[config.mk]
export PLATFORM = ihp-sg13g2
export DESIGN_NAME = seq_run_detector
export DESIGN_NICKNAME = d
export VERILOG_FILES = /design/src/rtl/seq_run_detector_pkg.sv /design/src/rtl/seq_run_detector_sat_counter.sv /design/src/rtl/seq_run_detector.sv
export SDC_FILE = /design/constraint.sdc
export NUM_CORES = 1
export LEC_CHECK = 0
export CAP_MARGIN = 5
export CORE_UTILIZATION = 35
export DETAILED_ROUTE_END_ITERATION = 8
export DONT_BUFFER_PORTS = 1
export PLACE_DENSITY_LB_ADDON = 0.1
export REMOVE_ABC_BUFFERS = 1
export SYNTH_ARGS = -nofsm -noshare
export SYNTH_HDL_FRONTEND = slang
export SYNTH_HIERARCHICAL = 1
export SYNTH_SLANG_ARGS = --single-unit
[constraint.sdc]
create_clock -name clk -period 1.3 [get_ports clk]
set_input_delay 0.13 -clock clk [delete_from_list [all_inputs] [get_ports clk]]
set_output_delay 0.13 -clock clk [all_outputs]
set_load 0.01 [all_outputs]
[src/rtl/seq_run_detector_pkg.sv]
// Shared constants and helpers for the serial run detector.
package seq_run_detector_pkg;

    // FSM state codes; 2'b11 is unused and recovered to idle.
    localparam logic [1:0] ST_IDLE = 2'b00;
    localparam logic [1:0] ST_RUN0 = 2'b01;
    localparam logic [1:0] ST_RUN1 = 2'b10;

    // Bits needed to hold a run length in the range 0..run_len.
    function automatic int unsigned run_cnt_width(input int unsigned run_len);
        return $clog2(run_len + 1);
    endfunction

endpackage

[src/rtl/seq_run_detector_sat_counter.sv]
// Saturating up-counter with synchronous clear, load-1 and increment enable.
// Priority: rst_i > clr_i > load1_i > inc_i.
module sat_counter #(
    parameter int unsigned        Width = 8,
    parameter logic [Width-1:0]   Limit = '1
) (
    input  logic             clk_i,
    input  logic             rst_i,
    input  logic             clr_i,
    input  logic             load1_i,
    input  logic             inc_i,
    output logic [Width-1:0] cnt_o
);

    logic [Width-1:0] cnt_q, cnt_d;

    // Next count: clear, restart at one, or step up until the limit is reached.
    always_comb begin
        cnt_d = cnt_q;
        if (clr_i) begin
            cnt_d = '0;
        end else if (load1_i) begin
            cnt_d = Width'(1);
        end else if (inc_i && (cnt_q != Limit)) begin
            cnt_d = cnt_q + 1'b1;
        end
    end

    // Count register with synchronous active-high reset.
    always_ff @(posedge clk_i) begin
        if (rst_i) begin
            cnt_q <= '0;
        end else begin
            cnt_q <= cnt_d;
        end
    end

    assign cnt_o = cnt_q;

endmodule

[src/rtl/seq_run_detector.sv]
// Moore run detector: flags RUN_LEN identical consecutive accepted samples of w,
// reports the current run polarity/length and counts detection events.
module seq_run_detector
    import seq_run_detector_pkg::*;
#(
    parameter int unsigned RUN_LEN = 4,
    parameter int unsigned CNT_W   = 8
) (
    input  logic             clk,
    input  logic             rst,
    input  logic             en,
    input  logic             w,
    output logic             z,
    output logic [1:0]       state,
    output logic [3:0]       run_len,
    output logic [CNT_W-1:0] det_count
);

    localparam int unsigned RunW = run_cnt_width(RUN_LEN);
    localparam logic [RunW-1:0] RunMax  = RunW'(RUN_LEN);
    localparam logic [RunW-1:0] RunNear = RunW'(RUN_LEN - 1);

    logic [1:0]      state_q, state_d;
    logic [RunW-1:0] run_len_q;
    logic            run_clr, run_load1, run_inc;
    logic            det_inc;
    logic            cur_bit;

    // Polarity of the run currently being tracked.
    assign cur_bit = (state_q == ST_RUN1);

    // Next-state and run-counter control; w only matters on enabled edges.
    always_comb begin
        state_d   = state_q;
        run_clr   = 1'b0;
        run_load1 = 1'b0;
        run_inc   = 1'b0;
        unique case (state_q)
            ST_IDLE: begin
                if (en) begin
                    state_d   = w ? ST_RUN1 : ST_RUN0;
                    run_load1 = 1'b1;
                end
            end
            ST_RUN0, ST_RUN1: begin
                if (en) begin
                    if (w == cur_bit) begin
                        run_inc = 1'b1;
                    end else begin
                        // Polarity change: new run starts with this sample.
                        state_d   = w ? ST_RUN1 : ST_RUN0;
                        run_load1 = 1'b1;
                    end
                end
            end
            default: begin
                // Unreachable code: recover regardless of en.
                state_d = ST_IDLE;
                run_clr = 1'b1;
            end
        endcase
    end

    // One detection event per run, on the step into a full run.
    assign det_inc = run_inc && (run_len_q == RunNear);

    // State register with synchronous active-high reset.
    always_ff @(posedge clk) begin
        if (rst) begin
            state_q <= ST_IDLE;
        end else begin
            state_q <= state_d;
        end
    end

    sat_counter #(
        .Width (RunW),
        .Limit (RunMax)
    ) u_run_cnt (
        .clk_i   (clk),
        .rst_i   (rst),
        .clr_i   (run_clr),
        .load1_i (run_load1),
        .inc_i   (run_inc),
        .cnt_o   (run_len_q)
    );

    sat_counter #(
        .Width (CNT_W),
        .Limit ({CNT_W{1'b1}})
    ) u_det_cnt (
        .clk_i   (clk),
        .rst_i   (rst),
        .clr_i   (1'b0),
        .load1_i (1'b0),
        .inc_i   (det_inc),
        .cnt_o   (det_count)
    );

    // Outputs decode registered state only, so z never follows w directly.
    assign z       = (state_q != ST_IDLE) && (run_len_q == RunMax);
    assign state   = state_q;
    assign run_len = 4'(run_len_q);

endmodule

==> results of run 1 <==
synthesized netlist by cell type, types with 2 or more instances:
library cell	instances	area [sq um]
nor3_1	7	63.50
inv_1	6	32.66
nand2_1	3	21.77
a21oi_1	10	90.72
and4_1	5	72.58
nor2b_1	2	18.14
nor2_1	3	21.77
nand2b_1	2	18.14
nand3_1	4	36.29
nand4_1	2	21.77
a221oi_1	2	29.03
and3_2	2	25.40
and2_1	4	36.29
dfrbpq_1	13	636.9
nor4_1	2	21.77
tiehi	3	21.77
nand3b_1	2	25.40
o21ai_1	3	27.22
xor2_1	2	29.03
sequential cells by signal (all words and copies together) (netlist names):
| register | flops |
|---|---|
| u_run_cnt/cnt_o | 3 |
| u_det_cnt/cnt_o | 8 |
| state | 2 |
power by group through the flow:
stage,Combinational (uW),Clock [uW],Sequential [uW]
floorplan,24.4,0,565
global placement,38.0,0,560
detailed placement,38.3,0,560
CTS,41.0,145,547
global route,47.5,159,546
finish,40.9,138,548
cell families after synthesis:
| logic type | count (synthesis) | synth area share, % |
|---|---|---|
| AOI/OAI and AO/OA | 16 | 11.86 |
| and+or+nand+nor | 42 | 32.21 |
| other | 4 | 2.156 |
| buffers and inverters | 7 | 2.965 |
| DFF | 13 | 47.30 |
| muxes | 1 | 1.348 |
| xor gates and xnor gates | 2 | 2.156 |
worst max-delay path, cell delays in order, from the launching register on:
cell and delay, ns:
dfrbpq_1 0.21, and2_1 0.10, mux2_1 0.11, nor2b_1 0.15
and3_2 0.20, nand3_1 0.09, a221oi_1 0.15
placed cells by master, fill, tap and decap left out, drive strengths merged, types with 2 or more instances in the layout:
cell type / instances
a221oi: 2
dfrbpq: 13
nor4: 2
nand2: 3
nor2: 3
nand3b: 2
and4: 5
tielo: 8
nand4: 2
inv: 7
tiehi: 13
a21oi: 10
xor2: 2
nor2b: 2
o21ai: 3
nor3: 8
nand2b: 2
and3: 3
nand3: 4
buf: 8
and2: 4
per-stage QoR:
step	hold WS (ns)	util (%)	instance area, sq um
floorplan	0.1858	-	1462
global placement	0.1927	40.33	1499
detailed placement	0.1916	40.33	1499
CTS	0.05696	41.65	1548
global route	0.05436	41.65	1548
finish	0.05944	41.65	1548
layout make-up:
class	instances	share of cell area, %
Timing Repair Buffer	6	3.400
Inverter	6	2.110
Clock buffer	3	1.759
Clock inverter	1	0.3517
Tie cell	21	9.848
Multi-Input combinational cell	61	41.38
Sequential cell	13	41.15
repair_timing:
item / 4_1_cts / 5_1_grt
endpoints found under the hold margin: 3 / 0
endpoints found under the setup margin: 0 / 0
gates resized for setup: 0 / 0
hold buffers: 1 / 0
per-layer routing:
layer	routed length, microns	GRT usage (%)
Metal5	0	0
Metal4	31	0
Metal2	1190	9.042
Metal3	1080	5.885
how the worst max path moves through the flow:
stage / to / slack, ns / cells past startpoint
floorplan: u_det_cnt/cnt_o[6] / 0.12 / 6
global placement: u_det_cnt/cnt_o[6] / 0.20 / 6
detailed placement: u_det_cnt/cnt_o[6] / 0.19 / 6
CTS: u_det_cnt/cnt_o[6] / 0.15 / 6
global route: u_det_cnt/cnt_o[2] / 0.05 / 7
finish: u_det_cnt/cnt_o[6] / 0.15 / 6
==> metrics.md, run 1 <==
| Metric | Value |
|---|---|
| Status | `completed` |
| Num rows | `16` |
| Final routed DRC violation total | `0` |
| GRT Resource Usage Total | `3.629%` |
| Peak VDD IR | `3.802 mV` |
| Die Area | `9413 sq um` |
| First-pass GRT wire length | `3614 microns` |
| Congestion Overflow GR | `0` |
| Leak Pwr | `0.1360 uW` |
| RSZ-0062 raised after global routing | `no` |
| CTS Root Cell | `buf_2` |
| Crit. Startpoint | `state[1]` |
| Slew @ Worst Pin | `0.2815 ns` |
| Cells on Worst Hold Path | `3` |
| Comb power frac | `5.6%` |
| Wirelength per Cell | `20.74 microns` |
| Antenna viol nets, final | `0` |
| Worst r2r src | `state[1]` |
| Vias in the first global route | `626` |
| Total CTS buffers | `3` |
| NetSw | `118.9 uW` |
| H-tree levels | `1` |
| FF+latch count, synth | `13` |
| Cell count of the worst reg-to-reg path | `6` |
| Ant diodes | `0` |
| Internal power component | `607.9 uW` |
| Die Ht | `97.02 microns` |
| Fillers | `245` |
| Synth Instances | `85` |
| Sink Count | `13` |
| Placer Congestion | `0.4537` |
| Nets | `116` |
| Largest net degree at the start of global routing | `9` |
| N_taps | `0` |
| Io pins | `19` |
| Netlist cell types | `27` |
| Seq/Total Area, Yosys | `47.30%` |
| Clock-pin slew on the worst setup and hold paths | `0.08 ns` |
| Area grow syn2layout | `14.96%` |
| Routed WL | `2302 microns` |
| Crit Path Max Fanout | `5` |
| Drt pass-1 iters | `4` |
| Flop pwr share | `75.3%` |
| Syn Std Cell Area | `1346 sq um` |
| Clk pwr share | `19.0%` |
| Syn Area/Cell | `15.84 sq um` |
| DP Wirelength | `1820 microns` |
| Tmin final | `1.147 ns` |
| Pre-CTS worst setup slack | `0.1877 ns` |
| Startpoint Class | `flip-flop` |
| Prevailing post-synth register cell | `dfrbpq_1` |
| Reg2Reg Setup Slack | `0.15 ns` |
| Initial antenna violation count | `0` |
| Switching share of power | `16.36%` |
| TritonCTS clock tree | `done` |
| Via density per instance | `5.820` |
| Cells after DPL | `106` |
| Initial DRC count | `15` |
| Final slew viol count | `0` |
| Skew final | `0.008705 ns` |
| Yosys warnings | `5` |
| Power Density | `469.7 nW/um^2` |
| Total power | `727.0 uW` |
| Starting Density | `36.23%` |
| Ratio of cells with drive above 1 in the final layout | `5.405%` |
| CP Data Arrival Time | `1.19 ns` |
| Final period util | `88.20%` |
| Hold Path End | `u_det_cnt/cnt_o[3]` |
| Max-fanout violation count | `0` |
| Final WS setup | `0.1534 ns` |
| Seq. cell area | `636.9 sq um` |
| Post-CTS Setup Inserts | `0` |
| # Max-Cap Violations | `0` |
| Setup TNS | `0 ns` |
| CP Data Required Time | `1.35 ns` |
| Number of hold violations in the final report | `0` |
| FMAX | `872.2 MHz` |
| PortBufs | `0` |
| Multi-input logic area | `640.5 sq um` |
| Fin cells | `111` |
| Clock Latency Late Sink | `0.18 ns` |
| Vias post-DR | `646` |
| Core area | `3716 sq um` |
| Hold Startpoint | `rst` |
| Relative slew slack | `88.77%` |
| WS Path Type | `reg2reg` |
| Worst hold path class | `in2reg` |
| Longest Clk Path Bufs | `2` |
| Die X | `97.02 microns` |
| CP endpoint kind | `flip-flop` |
| Capturing point of the worst reg2reg path | `u_det_cnt/cnt_o[6]` |
| Final setup vio count | `0` |
Note: power is estimated with default switching activity, not from simulation.
==> inputs of run 2 (changes only) <==
==> constraint.sdc (replaced) <==
create_clock -name clk -period 1.3 [get_ports clk]
set_input_delay 0.26 -clock clk [delete_from_list [all_inputs] [get_ports clk]]
set_output_delay 0.26 -clock clk [all_outputs]
set_load 0.01 [all_outputs]
==> run 2 against run 1 <==
Compared with the run above:
- combinational power is 6.6% lower
- final cell count is 0.90% lower
- register-to-register slack hardly changed
- first-iteration DRC count is 80% higher
- global-route usage is 0.057 points higher
- critical path type unchanged
- highest routed layer unchanged
==> metrics.md, run 2 (synthesis gave the netlist of run 1 again) <==
| Metric | Value |
|---|---|
| Status | `completed (unchanged)` |
| # Max-Cap Violations | `0 (unchanged)` |
| Skew final | `0.003357 ns (was 0.008705 ns)` |
| First-pass GRT wire length | `3722 microns (was 3614 microns)` |
| Total CTS buffers | `3 (unchanged)` |
| Nets | `115 (was 116)` |
| Startpoint Class | `flip-flop (unchanged)` |
| Longest Clk Path Bufs | `2 (unchanged)` |
| H-tree levels | `1 (unchanged)` |
| TritonCTS clock tree | `done (unchanged)` |
| Sink Count | `13 (unchanged)` |
| Clock Latency Late Sink | `0.17 ns (was 0.18 ns)` |
| Routed WL | `2270 microns (was 2302 microns)` |
| Initial antenna violation count | `0 (unchanged)` |
| Die Ht | `97.02 microns (unchanged)` |
| CP Data Required Time | `1.34 ns (was 1.35 ns)` |
| Ant diodes | `0 (unchanged)` |
| Final routed DRC violation total | `0 (unchanged)` |
| Final period util | `88.87% (was 88.20%)` |
| Max-fanout violation count | `0 (unchanged)` |
| N_taps | `0 (unchanged)` |
| CP endpoint kind | `flip-flop (unchanged)` |
| CTS Root Cell | `buf_2 (unchanged)` |
| Peak VDD IR | `6.064 mV (was 3.802 mV)` |
| Leak Pwr | `0.1352 uW (was 0.1360 uW)` |
| Io pins | `19 (unchanged)` |
| Slew @ Worst Pin | `0.2567 ns (was 0.2815 ns)` |
| Congestion Overflow GR | `0 (unchanged)` |
| Clock-pin slew on the worst setup and hold paths | `0.07 ns (was 0.08 ns)` |
| Placer Congestion | `0.4549 (was 0.4537)` |
| Worst hold path class | `in2reg (unchanged)` |
| RSZ-0062 raised after global routing | `no (unchanged)` |
| Most frequent cells in the layout | `dfrbpq_1 (13), tiehi (13), a21oi_1 (10) (unchanged)` |
| CTS Hold Bufs | `0 (was 1)` |
| Setup TNS | `0 ns (unchanged)` |
| Die X | `97.02 microns (unchanged)` |
| Num rows | `16 (unchanged)` |
| Starting Density | `36.23% (unchanged)` |
| Vias post-DR | `605 (was 646)` |
| Largest stage delay on the critical path | `0.22 ns (was 0.21 ns)` |
| Number of hold violations in the final report | `0 (unchanged)` |
| Total power | `715.1 uW (was 727.0 uW)` |
| CP max stage cell | `dfrbpq_1 (unchanged)` |
| PortBufs | `0 (unchanged)` |
| Final slew viol count | `0 (unchanged)` |
| DP Wirelength | `1834 microns (was 1820 microns)` |
| Drt pass-1 iters | `4 (unchanged)` |
| CP Cell Sequence | `and2_1, mux2_1, nor2b_1, and3_2, nand3_1, a221oi_1 (unchanged)` |
| WS Path Type | `reg2reg (unchanged)` |
| Via density per instance | `5.500 (was 5.820)` |
| Vias in the first global route | `603 (was 626)` |
| Die Area | `9413 sq um (unchanged)` |
| Relative slew slack | `89.76% (was 88.77%)` |
| Antenna viol nets, final | `0 (unchanged)` |
| GRT Resource Usage Total | `3.686% (was 3.629%)` |
| Pre-CTS worst setup slack | `0.1068 ns (was 0.1877 ns)` |
| Post-CTS Setup Inserts | `0 (unchanged)` |
| CP Data Arrival Time | `1.19 ns (about the same)` |
| Power Density | `467.0 nW/um^2 (was 469.7 nW/um^2)` |
| Fin util | `41.21% (was 41.65%)` |
| Initial DRC count | `27 (was 15)` |
| Crit Path Max Fanout | `5 (unchanged)` |
| Tmin final | `1.155 ns (was 1.147 ns)` |
| Final setup vio count | `0 (unchanged)` |
| Fillers | `255 (was 245)` |
| Core area | `3716 sq um (unchanged)` |
| Area grow syn2layout | `13.75% (was 14.96%)` |
| Wirelength per Cell | `20.64 microns (was 20.74 microns)` |
| Final WS setup | `0.1447 ns (was 0.1534 ns)` |
| FMAX | `865.6 MHz (was 872.2 MHz)` |
| Largest net degree at the start of global routing | `9 (unchanged)` |
| Post-cts sizing count | `0 (unchanged)` |
| Largest register FFs | `8 (unchanged)` |
| Ratio of cells with drive above 1 in the final layout | `5.455% (was 5.405%)` |
## run 2: cell types whose count changed in the layout (fill, tap and decap cells not counted), sizes merged
cell / delta
dlygate4sd3: -1
## run 2: layout make-up
cell class                      instances  area, sq um  area share, %
Tie cell                               21        152.4          9.953
Multi-Input combinational cell         61        640.5          41.82
Clock inverter                          1        5.443         0.3555
Sequential cell                        13        636.9          41.59
Timing Repair Buffer                    5        36.29          2.370
Inverter                                6        32.66          2.133
Clock buffer                            3        27.22          1.777
## run 2: metal layers
layer | part of all wire (%) | track usage, % | wire length (microns) | vias up
Metal5 | 0 | 0 | 0 | -
Metal4 | 0.26 | 0 | 6 | 0
Metal3 | 46 | 5.885 | 1037 | 2
Metal2 | 54 | 9.310 | 1226 | 257
Metal1 | - | - | - | 346
## run 2: through the flow
| stage | std cells | hold WS [ns] | instance area [sq um] |
|---|---|---|---|
| 4_1_cts | 110 | 0.1306 | 1531 |
| 5_1_grt | 110 | 0.1113 | 1531 |
| 3_5_place_dp | 106 | 0.3248 | 1499 |
| 6_report | 110 | 0.1347 | 1531 |
| 2_1_floorplan | 101 | 0.3158 | 1462 |
| 3_3_place_gp | 106 | 0.3213 | 1499 |
## run 2: where the power goes
group	switching (uW)	internal (uW)
registers	4.40	545
logic	24.2	14.0
clock network	79.1	48.7
total	108	607
## run 2: path summary, 6_finish.rpt
| path | slack [ns] | startpoint | end | cells after the start |
|---|---|---|---|---|
| setup reg to reg | 0.14 | state[1] | u_det_cnt/cnt_o[6] | 6 |
| hold / removal | 0.13 | rst | state[1] | 1 |
| hold reg to reg | 0.38 | u_det_cnt/cnt_o[4] | u_det_cnt/cnt_o[4] | 2 |
| setup / recovery | 0.14 | state[1] | u_det_cnt/cnt_o[6] | 6 |
## run 2: worst max-delay path: cells and delay by family, from the launching register on
kind | cells | cell delay [ns]
and+or+nand+nor | 4 | 0.53
DFF | 1 | 0.22
muxes | 1 | 0.11
AOI/OAI and AO/OA | 1 | 0.16
==> inputs of run 3 (changes only) <==
Settings changed: SETUP_SLACK_MARGIN from default to 0.5.
==> run 3 against run 2 <==
Compared with the run above:
- worst setup slack better by 0.061 ns
- clock power hardly changed
- hold slack better by 0.0027 ns
- die area stayed put
- critical path depth is 1 higher
==> metrics.md, run 3 (synthesis gave the netlist of run 1 again) <==
| Metric | Value |
|---|---|
| Delay-heaviest family, CP | `simple AND/OR/NAND/NOR gates (unchanged)` |
| Placer Congestion | `0.4549 (unchanged)` |
| Relative slew slack | `92.71% (was 89.76%)` |
| Wirelength per Cell | `20.40 microns (was 20.64 microns)` |
| CTS Hold Bufs | `0 (unchanged)` |
| Initial antenna violation count | `0 (unchanged)` |
| Power Density | `425.6 nW/um^2 (was 467.0 nW/um^2)` |
| Largest stage delay on the critical path | `0.21 ns (was 0.22 ns)` |
| Peak VDD IR | `3.636 mV (was 6.064 mV)` |
| Longest Clk Path Bufs | `2 (unchanged)` |
| TritonCTS clock tree | `done (unchanged)` |
| GRT Max-Usage Layer | `Metal2 (unchanged)` |
| Metal4 Usage GRT | `0% (unchanged)` |
| Nets | `129 (was 115)` |
| CP Data Required Time | `1.36 ns (was 1.34 ns)` |
| Final slew viol count | `0 (unchanged)` |
| Core area | `3716 sq um (unchanged)` |
| GRT Resource Usage Total | `3.936% (was 3.686%)` |
| Most common cell after layout, fill and taps aside | `buf_1` |
| CP Cell Sequence | `and2_1, mux2_1, nor2b_2, buf_2, nand3_1, a21o_1, a21oi_2 (was and2_1, mux2_1, nor2b_1, and3_2, nand3_1, a221oi_1)` |
| Final routed DRC violation total | `0 (unchanged)` |
| WP depth | `7 (was 6)` |
| Antenna viol nets, final | `0 (unchanged)` |
| Via density per instance | `5.355 (was 5.500)` |
| Starting Density | `36.23% (unchanged)` |
| Largest net degree at the start of global routing | `9 (unchanged)` |
| Cells after DPL | `106 (unchanged)` |
| Clock Latency Late Sink | `0.17 ns (about the same)` |
| Routed WL | `2530 microns (was 2270 microns)` |
| Setup TNS | `0 ns (unchanged)` |
| Ratio of cells with drive above 1 in the final layout | `20.97% (was 5.455%)` |
| Fin cells | `124 (was 110)` |
| CP endpoint | `u_det_cnt/cnt_o[2] (was u_det_cnt/cnt_o[6])` |
| N_taps | `0 (unchanged)` |
| H-tree levels | `1 (unchanged)` |
| Vias post-DR | `664 (was 605)` |
| Crit Path Max Fanout | `4 (was 5)` |
| Die Area | `9413 sq um (unchanged)` |
| Final setup vio count | `0 (unchanged)` |
| Congestion Overflow GR | `0 (unchanged)` |
| Worst hold path class | `in2reg (unchanged)` |
| Slew @ Worst Pin | `0.1828 ns (was 0.2567 ns)` |
| Max-fanout violation count | `0 (unchanged)` |
| FMAX | `913.8 MHz (was 865.6 MHz)` |
| Ant diodes | `0 (unchanged)` |
| RSZ-0062 raised after global routing | `yes (was no)` |
| Number of hold violations in the final report | `0 (unchanged)` |
| Drt pass-1 iters | `4 (unchanged)` |
| CP Data Arrival Time | `1.15 ns (was 1.19 ns)` |
| Cell count of the worst reg-to-reg path | `7 (was 6)` |
| # Max-Cap Violations | `0 (unchanged)` |
| Crit. Startpoint | `state[1] (unchanged)` |
| Metal3 usage | `6.002% (was 5.885%)` |
| Skew final | `0.0003909 ns (was 0.003357 ns)` |
| Largest register FFs | `8 (unchanged)` |
| Io pins | `19 (unchanged)` |
| Die X | `97.02 microns (unchanged)` |
| Initial DRC count | `27 (unchanged)` |
| WP buf/inv | `1 (was 0)` |
| CP max stage cell | `dfrbpq_2 (was dfrbpq_1)` |
| Pre-CTS worst setup slack | `0.1068 ns (unchanged)` |
| Final period util | `84.17% (was 88.87%)` |
| WS Path Type | `reg2reg (unchanged)` |
| Cells on Worst Hold Path | `1 (unchanged)` |
| Most frequent cells in the layout | `buf_1 (14), tiehi (13), dfrbpq_1 (9) (was dfrbpq_1 (13), tiehi (13), a21oi_1 (10))` |
| Routing usage on Metal2 | `10.33% (was 9.310%)` |
| Sink Count | `13 (unchanged)` |
| Area grow syn2layout | `27.90% (was 13.75%)` |
| DP Wirelength | `1834 microns (unchanged)` |
| Worst r2r src | `state[1] (unchanged)` |
| CP endpoint kind | `flip-flop (unchanged)` |
| Clock-pin slew on the worst setup and hold paths | `0.07 ns (about the same)` |
| First-pass GRT wire length | `3960 microns (was 3722 microns)` |
| Die Ht | `97.02 microns (unchanged)` |
| Status | `completed (unchanged)` |
| PortBufs | `0 (unchanged)` |
| Startpoint Class | `flip-flop (unchanged)` |
| Capturing point of the worst reg2reg path | `u_det_cnt/cnt_o[2] (was u_det_cnt/cnt_o[6])` |
| Leak Pwr | `0.1271 uW (was 0.1352 uW)` |
| Total CTS buffers | `3 (unchanged)` |
| CTS Root Cell | `buf_2 (unchanged)` |
| Num rows | `16 (unchanged)` |
| Fin util | `46.34% (was 41.21%)` |
| Tmin final | `1.094 ns (was 1.155 ns)` |
| Final WS setup | `0.2057 ns (was 0.1447 ns)` |
| Vias in the first global route | `623 (was 603)` |
| Total power | `732.8 uW (was 715.1 uW)` |
| Reg2Reg Setup Slack | `0.21 ns (was 0.14 ns)` |
-- run 3: cell count changes in the layout (fill, tap and decap cells not counted), sizes merged --
| cell | change |
|---|---|
| buf | +14 |
-- run 3: power breakdown --
part           switching [uW]  internal (uW)
combinational            28.9           24.7
sequential               5.27            546
clock                    78.8           48.7
total                     113            620
-- run 3: layout make-up --
class	instances	area (sq um)
Clock inverter	1	5.443
Clock buffer	3	27.22
Inverter	6	34.47
Sequential cell	13	644.1
Multi-Input combinational cell	61	685.8
Fill cell	243	1994
Timing Repair Buffer	19	172.4
Tie cell	21	152.4
-- run 3: through the flow --
step	hold slack, ns	cell area [sq um]
finish	0.1374	1722
floorplan	0.3158	1462
global placement	0.3213	1499
global route	0.1113	1722
CTS	0.1306	1615
detailed placement	0.3248	1499
-- run 3: worst min path at each step --
| stage | start | to | slack [ns] |
|---|---|---|---|
| 6_report | rst | state[1] | 0.14 |
| 3_5_place_dp | rst | state[1] | 0.32 |
| 5_1_grt | rst | state[0] | 0.11 |
| 3_3_place_gp | rst | state[1] | 0.32 |
| 2_1_floorplan | rst | state[1] | 0.32 |
| 4_1_cts | rst | state[1] | 0.13 |
-- run 3: what timing repair did --
action                                  CTS  global route
cloned                                    0             0
setup buffers                             7             7
endpoints found under the setup margin   15            16
hold endpoints to repair                  0             0
resized for setup                         9            15
pin swaps                                 8             8
-- run 3: layer usage --
metal / wire length (microns) / up-vias
Metal4: 36 / 0
Metal3: 1060 / 10
Metal5: 0 / -
Metal2: 1433 / 279
Metal1: - / 375
